File: src/rtl/uart_pkg.sv
// Shared types and helpers for the UART receive path.
package uart_pkg;

    typedef enum logic [2:0] {
        ST_IDLE,
        ST_START,
        ST_DATA,
        ST_PARITY,
        ST_STOP,
        ST_BREAK_WAIT
    } uart_rx_state_t;

    typedef struct packed {
        logic break_detect;
        logic frame_error;
        logic parity_error;
    } uart_rx_status_t;

    localparam int unsigned UART_STATUS_W = 3;

    // Out-of-range data-bit settings fall back to the widest frame.
    function automatic logic [3:0] eff_data_bits(input logic [3:0] cfg, input int unsigned max_bits);
        if (cfg < 4'd5 || {28'd0, cfg} > max_bits) begin
            return 4'(max_bits);
        end
        return cfg;
    endfunction

endpackage

File: src/rtl/uart_rx_fifo.sv
// Synchronous first-word-fall-through FIFO with occupancy and drop/handshake strobes.
module uart_rx_fifo #(
    parameter int unsigned WIDTH = 12,
    parameter int unsigned DEPTH = 16
) (
    input  logic                         clk_i,
    input  logic                         rst_i,
    input  logic                         push_i,
    input  logic [WIDTH-1:0]             wdata_i,
    input  logic                         pop_i,
    output logic [WIDTH-1:0]             rdata_o,
    output logic                         empty_o,
    output logic                         full_o,
    output logic [$clog2(DEPTH+1)-1:0]   count_o,
    output logic [$clog2(DEPTH+1)-1:0]   count_next_o,
    output logic                         wr_o,
    output logic                         rd_o,
    output logic                         drop_o
);
    localparam int unsigned AW = (DEPTH > 1) ? $clog2(DEPTH) : 1;
    localparam int unsigned CW = $clog2(DEPTH+1);

    logic [WIDTH-1:0] mem [DEPTH];
    logic [AW-1:0]    wr_ptr;
    logic [AW-1:0]    rd_ptr;
    logic [CW-1:0]    count_q;

    // Handshake: pop_i is accepted only when not empty; push_i is accepted when
    // not full or when a pop is accepted in the same cycle, otherwise it is dropped.
    assign empty_o      = (count_q == '0);
    assign full_o       = (count_q == CW'(DEPTH));
    assign rd_o         = pop_i && !empty_o;
    assign wr_o         = push_i && (!full_o || rd_o);
    assign drop_o       = push_i && !wr_o;
    assign count_next_o = count_q + CW'(wr_o) - CW'(rd_o);
    assign count_o      = count_q;
    assign rdata_o      = empty_o ? '0 : mem[rd_ptr];

    always_ff @(posedge clk_i) begin
        if (wr_o) begin
            mem[wr_ptr] <= wdata_i;
        end
    end

    always_ff @(posedge clk_i) begin
        if (rst_i) begin
            wr_ptr  <= '0;
            rd_ptr  <= '0;
            count_q <= '0;
        end else begin
            if (wr_o) wr_ptr <= wr_ptr + AW'(1);
            if (rd_o) rd_ptr <= rd_ptr + AW'(1);
            count_q <= count_next_o;
        end
    end

endmodule

File: src/rtl/uart_rx_channel.sv
// Oversampled majority-vote UART receiver with status FIFO, RTS watermark and idle timeout.
module uart_rx_channel
    import uart_pkg::*;
#(
    parameter int unsigned DATA_MAX   = 9,
    parameter int unsigned OVERSAMPLE = 16,
    parameter int unsigned FIFO_DEPTH = 16,
    parameter int unsigned RTS_LEVEL  = FIFO_DEPTH - 2,
    parameter int unsigned DIV_WIDTH  = 16
) (
    input  logic                              clk_i,
    input  logic                              rst_i,
    input  logic                              enable_i,
    input  logic [DIV_WIDTH-1:0]              divider_i,
    input  logic [3:0]                        data_bits_i,
    input  logic                              parity_en_i,
    input  logic                              parity_odd_i,
    input  logic                              stop2_i,
    input  logic [7:0]                        timeout_i,
    input  logic                              rx_i,
    input  logic                              pop_i,
    output logic [DATA_MAX-1:0]               data_o,
    output uart_rx_status_t                   status_o,
    output logic                              empty_o,
    output logic                              full_o,
    output logic [$clog2(FIFO_DEPTH+1)-1:0]   count_o,
    output logic                              overrun_o,
    input  logic                              clr_overrun_i,
    output logic                              rts_o,
    output logic                              busy_o,
    output logic                              timeout_o,
    output uart_rx_state_t                    dbg_state_o
);
    localparam int unsigned CW = $clog2(FIFO_DEPTH+1);
    localparam int unsigned SW = $clog2(OVERSAMPLE);
    localparam int unsigned EW = DATA_MAX + UART_STATUS_W;
    localparam logic [SW-1:0] S_A    = SW'(OVERSAMPLE/2 - 1);
    localparam logic [SW-1:0] S_B    = SW'(OVERSAMPLE/2);
    localparam logic [SW-1:0] S_C    = SW'(OVERSAMPLE/2 + 1);
    localparam logic [SW-1:0] S_LAST = SW'(OVERSAMPLE - 1);

    uart_rx_state_t state_q, state_d;

    logic [DIV_WIDTH-1:0] div_cnt;
    logic                 tick;
    logic [SW-1:0]        samp_cnt;
    logic                 s_a, s_b, vote, vote_tick;
    logic [DATA_MAX-1:0]  data_sh;
    logic [3:0]           bit_cnt, nbits, shamt;
    logic                 stop_cnt, ferr_q, perr_q, all_zero_q;
    logic                 push, brk;
    logic [DATA_MAX-1:0]  push_data;
    uart_rx_status_t      push_status;

    logic [EW-1:0]        fifo_rdata;
    logic [CW-1:0]        fifo_count_next;
    logic                 fifo_wr, fifo_rd, fifo_drop;

    logic [SW-1:0]        tmo_samp;
    logic [7:0]           tmo_bits;
    logic                 tmo_armed, timeout_q, overrun_q, rts_q;

    assign tick = enable_i && (div_cnt >= divider_i);

    always_ff @(posedge clk_i) begin
        if (rst_i || !enable_i) begin
            div_cnt <= '0;
        end else if (tick) begin
            div_cnt <= '0;
        end else begin
            div_cnt <= div_cnt + DIV_WIDTH'(1);
        end
    end

    // The start-detect tick counts as tick 0, so the counter is parked at 1 while idle.
    always_ff @(posedge clk_i) begin
        if (rst_i || state_q == ST_IDLE) begin
            samp_cnt <= SW'(1);
        end else if (tick) begin
            samp_cnt <= (samp_cnt == S_LAST) ? '0 : samp_cnt + SW'(1);
        end
    end

    always_ff @(posedge clk_i) begin
        if (rst_i) begin
            s_a <= 1'b1;
            s_b <= 1'b1;
        end else if (tick) begin
            if (samp_cnt == S_A) s_a <= rx_i;
            if (samp_cnt == S_B) s_b <= rx_i;
        end
    end

    assign vote      = (s_a & s_b) | (s_a & rx_i) | (s_b & rx_i);
    assign vote_tick = tick && (samp_cnt == S_C);
    assign nbits     = eff_data_bits(data_bits_i, DATA_MAX);
    assign shamt     = 4'(DATA_MAX) - nbits;
    assign brk       = all_zero_q && !vote;

    assign push_data                = brk ? '0 : (data_sh >> shamt);
    assign push_status.break_detect = brk;
    assign push_status.frame_error  = ferr_q | !vote;
    assign push_status.parity_error = perr_q;

    always_ff @(posedge clk_i) begin
        if (rst_i) begin
            state_q <= ST_IDLE;
        end else begin
            state_q <= state_d;
        end
    end

    always_comb begin
        state_d = state_q;
        push    = 1'b0;
        if (!enable_i) begin
            state_d = ST_IDLE;
        end else begin
            case (state_q)
                ST_IDLE:       if (tick && !rx_i) state_d = ST_START;
                ST_START:      if (vote_tick) state_d = vote ? ST_IDLE : ST_DATA;
                ST_DATA:       if (vote_tick && bit_cnt == nbits - 4'd1)
                                   state_d = parity_en_i ? ST_PARITY : ST_STOP;
                ST_PARITY:     if (vote_tick) state_d = ST_STOP;
                ST_STOP: begin
                    if (vote_tick && (stop_cnt || !stop2_i)) begin
                        push    = 1'b1;
                        state_d = brk ? ST_BREAK_WAIT : ST_IDLE;
                    end
                end
                ST_BREAK_WAIT: if (tick && rx_i) state_d = ST_IDLE;
                default:       state_d = ST_IDLE;
            endcase
        end
    end

    // Data shifts in at the MSB and is right-aligned by shamt when pushed.
    always_ff @(posedge clk_i) begin
        if (rst_i || state_q == ST_IDLE) begin
            data_sh    <= '0;
            bit_cnt    <= '0;
            stop_cnt   <= 1'b0;
            ferr_q     <= 1'b0;
            perr_q     <= 1'b0;
            all_zero_q <= 1'b1;
        end else if (vote_tick) begin
            if (vote && state_q != ST_START) all_zero_q <= 1'b0;
            case (state_q)
                ST_DATA: begin
                    data_sh <= {vote, data_sh[DATA_MAX-1:1]};
                    bit_cnt <= bit_cnt + 4'd1;
                end
                ST_PARITY: perr_q <= vote != ((^data_sh) ^ parity_odd_i);
                ST_STOP: begin
                    stop_cnt <= 1'b1;
                    if (!vote) ferr_q <= 1'b1;
                end
                default: ;
            endcase
        end
    end

    uart_rx_fifo #(
        .WIDTH (EW),
        .DEPTH (FIFO_DEPTH)
    ) u_fifo (
        .clk_i        (clk_i),
        .rst_i        (rst_i),
        .push_i       (push),
        .wdata_i      ({push_status, push_data}),
        .pop_i        (pop_i),
        .rdata_o      (fifo_rdata),
        .empty_o      (empty_o),
        .full_o       (full_o),
        .count_o      (count_o),
        .count_next_o (fifo_count_next),
        .wr_o         (fifo_wr),
        .rd_o         (fifo_rd),
        .drop_o       (fifo_drop)
    );

    always_ff @(posedge clk_i) begin
        if (rst_i) begin
            overrun_q <= 1'b0;
            rts_q     <= 1'b1;
        end else begin
            if (fifo_drop) overrun_q <= 1'b1;
            else if (clr_overrun_i) overrun_q <= 1'b0;
            rts_q <= (32'(fifo_count_next) < RTS_LEVEL);
        end
    end

    // Idle timeout counts whole bit times; one pulse per push/pop event.
    always_ff @(posedge clk_i) begin
        if (rst_i) begin
            tmo_samp  <= '0;
            tmo_bits  <= '0;
            tmo_armed <= 1'b1;
            timeout_q <= 1'b0;
        end else begin
            timeout_q <= 1'b0;
            if (fifo_wr || fifo_rd) begin
                tmo_samp  <= '0;
                tmo_bits  <= '0;
                tmo_armed <= 1'b1;
            end else if (tick && state_q == ST_IDLE && !empty_o && tmo_armed && timeout_i != 8'd0) begin
                if (tmo_samp == S_LAST) begin
                    tmo_samp <= '0;
                    if (tmo_bits == timeout_i - 8'd1) begin
                        timeout_q <= 1'b1;
                        tmo_armed <= 1'b0;
                    end else begin
                        tmo_bits <= tmo_bits + 8'd1;
                    end
                end else begin
                    tmo_samp <= tmo_samp + SW'(1);
                end
            end
        end
    end

    assign data_o      = fifo_rdata[DATA_MAX-1:0];
    assign status_o    = uart_rx_status_t'(fifo_rdata[EW-1:DATA_MAX]);
    assign overrun_o   = overrun_q;
    assign rts_o       = rts_q;
    assign busy_o      = (state_q != ST_IDLE);
    assign timeout_o   = timeout_q;
    assign dbg_state_o = state_q;

endmodule
File: config.mk
export PLATFORM = ihp-sg13g2
export DESIGN_NAME = uart_rx_channel
export DESIGN_NICKNAME = d
export VERILOG_FILES = /design/src/rtl/uart_pkg.sv /design/src/rtl/uart_rx_fifo.sv /design/src/rtl/uart_rx_channel.sv
export SDC_FILE = /design/constraint.sdc
export NUM_CORES = 1
export LEC_CHECK = 0
export ABC_AREA = 1
export BUFFER_PORTS_ARGS = -buffer_cell sg13g2_buf_4
export CAP_MARGIN = 20
export CELL_PAD_IN_SITES_DETAIL_PLACEMENT = 1
export CELL_PAD_IN_SITES_GLOBAL_PLACEMENT = 2
export CORE_UTILIZATION = 41
export DETAILED_ROUTE_END_ITERATION = 6
export HOLD_SLACK_MARGIN = 0.05
export PLACE_DENSITY = 0.89
export SLEW_MARGIN = 0
export SYNTH_ARGS = -nofsm -noshare
export SYNTH_HDL_FRONTEND = slang
export SYNTH_SLANG_ARGS = --single-unit
File: constraint.sdc
create_clock -name clk_i -period 2.5 [get_ports clk_i]
set_input_delay 0.125 -clock clk_i [delete_from_list [all_inputs] [get_ports clk_i]]
set_output_delay 0.125 -clock clk_i [all_outputs]
set_load 0.01 [all_outputs]
==> results.txt, run 1 <==
number of global-route vias before repair: 12400
CP Max Fanout: 8
core area: 59300 µm²
Slowest Stage Delay on Critical Path: 240 ps
post-layout util: 0.506
final worst slack: 235 ps
outcome: complete, no violations
FMAX: 442 MHz
TritonCTS Buffers: 43
DR vias: 11600
worst path bufs/invs: 2
CP Class: register to register
dpl ws: 119 ps
initial antenna violation count: 0
Max-slew headroom: 0.777
largest area contributor in the netlist: dfrbpq_1
Port Buf Inserts: 62
diodes inserted: 0
DR WL Metal3: 23100 µm
CP required: 2670 ps
ranking of synthesized cells by area: dfrbpq_1 53%, o21ai_1 12%, nand2_1 7.7%
max-fanout violation count: 0
share of layout cells above drive strength 1: 0.0809
CP endpoint kind: register
Final period util: 0.906
DR iter-0 viols: 508
largest net degree at the start of global routing: 9
Worst Skew: 13.9 ps
Total GRT Usage: 0.0867
slowest stage cell on the critical path: nand2_2
root buffer cell: buf_8
drt drc: 0
Power per Cell Area: 372 nW/µm²
Max clock buf depth: 3
Final Wtd Congestion: 0.483
Critical Path AT: 2430 ps
Seq cells post-synth: 267
die height: 281 µm
Total Wirelength: 52400 µm
FP Rows: 64
peak supply drop: 20.7 mV
Post-Syn Area: 24800 µm²
Hold Fails Final Rpt: 0
Mean Syn Cell Area: 15.1 µm²
wire length per cell: 25.2 µm
final net count: 2108
Setup crit start kind: register
share of the synthesized area in the top cell type: 0.528
post-synth cell types: 32
Avg Vias per Cell: 5.59
CTS tree: done
fin. max-slew vios: 0
worst skew pair latency: 320 ps
count leader, synth: o21ai_1
WL Metal2: 28500 µm
crit path cell chain: xnor2_1 -> nand3_1 -> nand2_1 -> nand2_2 -> nand2_2 -> nand2_1 -> nand2_1 -> nand2_2 -> nand2_2 -> nand2_2 -> nand2_2 -> nand4_1 -> buf_2 -> nor3_2 -> nand2_2 -> nor3_2 -> nand2_2 -> buf_1 -> nand2_1 -> o21ai_1
Maximum Capacitance Violations: 0
Synth Warn #: 1
sequential fraction of the synthesis area: 0.528
Clk pin slew, worst setup/hold paths: 30 ps
GR Overflow Total: 0
Tapcells: 0
TritonRoute pass-1 iters: 5
Final ANT Viol Nets: 0
post-cts resize count: 0
delay-heaviest family, CP: simple AND/OR/NAND/NOR gates
leakage power of the design: 1770 nW
htree depth: 3
setup TNS: 0 ps
worst slew pin tran: 560 ps
Initial Utilization: 0.418
die area: 78900 µm²
post-DP HPWL: 40300 µm
I/O pin total: 63
Die X: 281 µm
first-pass GRT wire length: 82800 µm
final setup violating endpoints: 0
Area Overhead vs Synth: 21.2%
Top FF cell, synth: dfrbpq_1
clock period minus worst slack: 2260 ps
synthesized netlist cell count: 1642
synth cell count leaders: 326 x o21ai_1, 267 x dfrbpq_1, 264 x nand2_1, 163 x inv_1, 142 x a21oi_1
most used cell, CP: nand2_2
CTS Sinks: 267
WL Metal4: 753 µm
Worst Hold Class: input pin to register
Hold Slack: 171 ps
==> layer usage <==
metal	part of all wire	track usage	vias to the layer above
Metal5	0	0	-
Metal4	0.014	0	0
Metal3	0.44	0.139	111
Metal2	0.54	0.216	5268
Metal1	-	-	6227
==> worst paths after layout <==
| kind | start | end | slack (ps) | depth (start not counted) |
|---|---|---|---|---|
| setup / recovery | div_cnt[2] | u_fifo.mem[6][1] | 240 | 20 |
| hold / removal | pop_i | register | 170 | 5 |
| setup reg to reg | div_cnt[2] | u_fifo.mem[6][1] | 240 | 20 |
| hold reg to reg | u_fifo.mem[13][3] | u_fifo.mem[13][3] | 290 | 2 |
==> registers in the layout, summed over array words and instances (netlist names), 5 cells and up, named ones only <==
signal          flops
div_cnt            16
tmo_bits            8
u_fifo.count_o      5
data_sh             9
u_fifo.mem        192
==> metrics by stage <==
| step | cell area (µm²) | power (W) | cells |
|---|---|---|---|
| finish | 30000 | 0.0112 | 2076 |
| global route | 30000 | 0.0115 | 2076 |
| CTS | 30000 | 0.0112 | 2072 |
| detailed placement | 27800 | 0.00723 | 2017 |
| global placement | 27800 | 0.00720 | 2017 |
| floorplan | 26700 | 0.00669 | 1908 |
==> worst register-to-register path: cells and delay by family (launching register included) <==
| kind | cells | stage delay [ps] |
|---|---|---|
| simple gates | 16 | 1420 |
| buf+inv | 2 | 320 |
| flops | 1 | 210 |
| xor+xnor | 1 | 110 |
| compound gates | 1 | 50 |
==> cells in the final DEF (no fill, tap or decap) <==
cell type | synthesis | routed
nand2_1 | 264 | 264
a21oi_1 | 142 | 142
a22oi_1 | 7 | 7
nand4_1 | 6 | 6
and2_1 | 3 | 3
mux2_1 | 1 | 1
a21o_1 | 39 | 39
nor2b_1 | 14 | 14
tiehi | 1 | 267
inv_1 | 163 | 163
dlygate4sd3_1 | 0 | 5
a221oi_1 | 2 | 2
inv_4 | 1 | 1
nand2_2 | 22 | 22
buf_2 | 19 | 7
xor2_1 | 8 | 8
o21ai_1 | 326 | 326
buf_16 | 0 | 41
nor4_1 | 1 | 1
nor2_2 | 6 | 6
nor2b_2 | 1 | 1
nand3b_1 | 1 | 1
nor3_1 | 52 | 52
nor3_2 | 5 | 5
buf_1 | 68 | 145
and3_1 | 5 | 5
nor2_1 | 102 | 102
buf_8 | 0 | 12
xnor2_1 | 23 | 23
buf_4 | 22 | 67
nor4_2 | 2 | 2
dfrbpq_1 | 267 | 267
inv_2 | 4 | 4
nand2b_1 | 10 | 10
nand3_1 | 55 | 55
==> logic make-up (layout without fill, tap and decap cells) <==
group           count (synthesis)  count (layout)  synth area share
flops                         267             267             0.528
xor+xnor                       31              31            0.0182
compound gates                516             516             0.196
other cells                     1             267          0.000293
buf+inv                       277             445            0.0772
simple gates                  549             549             0.180
mux                             1               1          0.000732
==> what timing repair did <==
action                                  in CTS  in global routing
endpoints found under the setup margin       0                141
hold buffers                                 5                  0
hold endpoints to repair                    11                  0
setup buffers                                0                  4
==> where the power goes <==
part | internal (W) | total (W) | switching, W
Sequential | 0.00585 | 0.00589 | 0.0000379
Combinational | 0.000500 | 0.00130 | 0.000799
Clock | 0.00264 | 0.00398 | 0.00134
==> cell type report <==
type	instances	area, µm²
Clock buffer	50	2070
Fill cell	4146	29300
Inverter	168	927
Multi-Input combinational cell	1097	9780
Sequential cell	267	13100
Tie cell	267	1940
Timing Repair Buffer	227	2240
No activity file was read; power rests on OpenSTA's default activity.
==> run 2, diff against run 1 <==
--- a/config.mk
+++ b/config.mk
@@ -5,15 +5,14 @@
 export SDC_FILE = /design/constraint.sdc
 export NUM_CORES = 1
 export LEC_CHECK = 0
-export ABC_AREA = 1
 export BUFFER_PORTS_ARGS = -buffer_cell sg13g2_buf_4
 export CAP_MARGIN = 20
 export CELL_PAD_IN_SITES_DETAIL_PLACEMENT = 1
 export CELL_PAD_IN_SITES_GLOBAL_PLACEMENT = 2
-export CORE_UTILIZATION = 41
+export CORE_UTILIZATION = 43
 export DETAILED_ROUTE_END_ITERATION = 6
 export HOLD_SLACK_MARGIN = 0.05
-export PLACE_DENSITY = 0.89
+export PLACE_DENSITY = 0.87
 export SLEW_MARGIN = 0
 export SYNTH_ARGS = -nofsm -noshare
 export SYNTH_HDL_FRONTEND = slang
==> run 2 against run 1 <==
Synthesized cell count shrank 19%. Register-to-register slack gained 60 ps. Routed wire length shrank 9.3%. Clock power is essentially flat. Clock-buffer cell count is the same. Die area shrank 3.7%. Cell area shrank 1.5%. Via count shrank 15%. First-iteration DRC count shrank 15%. Final cell count shrank 18%. Maximum frequency grew 2.7%. Critical path type unchanged.
==> results.txt, run 2 <==
outcome: complete, no violations
root buffer cell: buf_8
DR iter-0 viols: 430
CP Class: register to register
CTS tree: done
max reg flops: 192
# fillers: 3673
largest net degree at the start of global routing: 9
die area: 75900 µm²
CP endpoint kind: register
worst skew pair latency: 310 ps
Critical Path AT: 2390 ps
largest area contributor in the netlist: dfrbpq_1
Hold Fails Final Rpt: 0
slowest stage cell on the critical path: nand3_1
Seq cells post-synth: 267
Clk pin slew, worst setup/hold paths: 30 ps
Slowest Stage Delay on Critical Path: 390 ps
Max clock buf depth: 3
Max-slew headroom: 0.795
switching power: 0.00181 W
CTS Sinks: 267
TritonRoute pass-1 iters: 4
Final period util: 0.882
number of global-route vias before repair: 10700
worst path bufs/invs: 2
synthesized netlist cell count: 1329
commonest non-fill, non-tap cells in the layout: 267 x dfrbpq_1, 267 x tiehi, 229 x nand2_1
min-delay src: pop_i
TritonCTS Buffers: 43
ranking of synthesized cells by area: dfrbpq_1 53%, mux4_1 8.7%, o21ai_1 7.2%
share of the synthesized area in the top cell type: 0.526
clock period minus worst slack: 2210 ps
Total Wirelength: 47500 µm
Port Buf Inserts: 62
count leader, synth: dfrbpq_1
CP required: 2680 ps
unrepaired setup endpoints after global routing: no
FP Rows: 63
largest register by flop count: u_fifo.mem
Cells after DPL: 1658
post-DP HPWL: 36300 µm
drt drc: 0
fin. max-slew vios: 0
delay-heaviest family, CP: simple AND/OR/NAND/NOR gates
peak supply drop: 9.17 mV
Avg Vias per Cell: 5.78
worst setup path start: div_cnt[12]
share of layout cells above drive strength 1: 0.0877
Final Wtd Congestion: 0.490
Post-CTS Setup Bufs: 0
GR Overflow Total: 0
die height: 276 µm
htree depth: 3
most used cell, CP: o21ai_1
Post-Syn Area: 24900 µm²
Top FF cell, synth: dfrbpq_1
core area: 57200 µm²
sequential power share: 0.552
final net count: 1743
biggest regs: u_fifo.mem x192, div_cnt x16, data_sh x9
worst slew pin tran: 514 ps
sequential fraction of the synthesis area: 0.526
Total GRT Usage: 0.0819
Worst Hold Class: input pin to register
crit path cell chain: xnor2_1 -> nand3b_1 -> nor4_2 -> and4_1 -> o21ai_1 -> a21oi_2 -> buf_1 -> nand3_1 -> buf_2 -> nand2_1 -> o21ai_1
DR vias: 9893
Power per Cell Area: 361 nW/µm²
I/O pin total: 63
Pint: 0.00888 W
Initial Utilization: 0.435
Worst Skew: 8.46 ps
setup TNS: 0 ps
wire length per cell: 27.8 µm
final setup violating endpoints: 0
FMAX: 453 MHz
R2R Path Start: div_cnt[12]
Die X: 276 µm
Final ANT Viol Nets: 0
Comb power frac: 0.078
Sw Share: 0.169
clock network power share: 0.371
leakage power of the design: 1730 nW
diodes inserted: 0
post-synth cell types: 35
Tapcells: 0
CP Max Fanout: 8
Layout Cells excl Fill: 1711
initial antenna violation count: 0
Maximum Capacitance Violations: 0
Synth Warn #: 1
synth cell count leaders: 267 x dfrbpq_1, 229 x nand2_1, 197 x o21ai_1, 80 x nor2_1, 57 x mux4_1
first-pass GRT wire length: 74500 µm
Setup crit start kind: register
max-fanout violation count: 0
Mean Syn Cell Area: 18.7 µm²
Area Overhead vs Synth: 18.9%
==> run 2: changes by cell type after synthesis, moves of 32 or more <==
cell | previous run | this run
nand2_1 | 264 | 229
mux2_1 | 1 | 47
a21o_1 | 39 | 7
inv_1 | 163 | 30
mux4_1 | 0 | 57
a21oi_1 | 142 | 37
o21ai_1 | 326 | 197
nor3_1 | 52 | 11
==> run 2: power groups by stage <==
stage          Sequential (W)  Clock (W)  Combinational [W]
2_1_floorplan         0.00592          0           0.000626
3_3_place_gp          0.00595          0           0.000825
3_5_place_dp          0.00595          0           0.000835
4_1_cts               0.00590    0.00400           0.000841
5_1_grt               0.00591    0.00415           0.000913
6_report              0.00590    0.00396           0.000833
==> run 2: cell type report <==
class,count,area [µm²],share of cell area
tie,267,1940,0.0655
multi-input combinational,904,10300,0.349
timing repair buffer,193,2020,0.0682
inverter,30,163,0.00552
clock buffer,50,2070,0.0700
sequential,267,13100,0.442
==> run 2: timing repair <==
action                                 4_1_cts  5_1_grt
gates resized for setup                      0        0
hold buffers                                 3        0
setup endpoints to repair                    0        0
endpoints found under the hold margin        3        0
==> run 2: cell families after synthesis <==
| logic type | share of synthesized area |
|---|---|
| multiplexers | 0.122 |
| XOR/XNOR | 0.0373 |
| other | 0.000292 |
| buffers and inverters | 0.0594 |
| flip-flops | 0.526 |
| AO/OA/AOI/OAI | 0.0947 |
| AND/OR/NAND/NOR | 0.161 |
==> run 2: metal layers <==
layer / GRT usage / routed length (µm) / vias to the layer above
Metal1: - / - / 5306
Metal2: 0.210 / 27200 / 4523
Metal3: 0.126 / 19900 / 64
Metal4: 0.000508 / 384 / 0
Metal5: 0 / 0 / -
==> run 2: worst reg2reg max path, stage delays in order (launching register included) <==
cell      delay (ps)
dfrbpq_1         250
xnor2_1          130
nand3b_1         110
nor4_2           160
and4_1           180
o21ai_1          150
a21oi_2          190
buf_1            180
nand3_1          390
buf_2            230
nand2_1           70
o21ai_1           50
==> run 2: per-stage QoR <==
stage               hold slack, ps  setup WS (ps)  cell area (µm²)   util  total power (W)
floorplan                      247            875            26800      -          0.00654
global placement               271            391            27500  0.481          0.00677
detailed placement             276            319            27500  0.481          0.00678
CTS                            108            281            29600  0.518           0.0107
global route                   111           44.9            29600  0.518           0.0110
finish                         128            294            29600  0.518           0.0107
==> run 2: worst paths after layout <==
path / slack (ps) / endpoint / cells after the start
worst max register to register: 290 / u_fifo.mem[14][4] / 11
worst max-delay path: 290 / u_fifo.mem[14][4] / 11
worst min register to register: 280 / u_fifo.mem[10][5] / 2
worst min-delay path: 130 / u_fifo.count_o[4] / 4
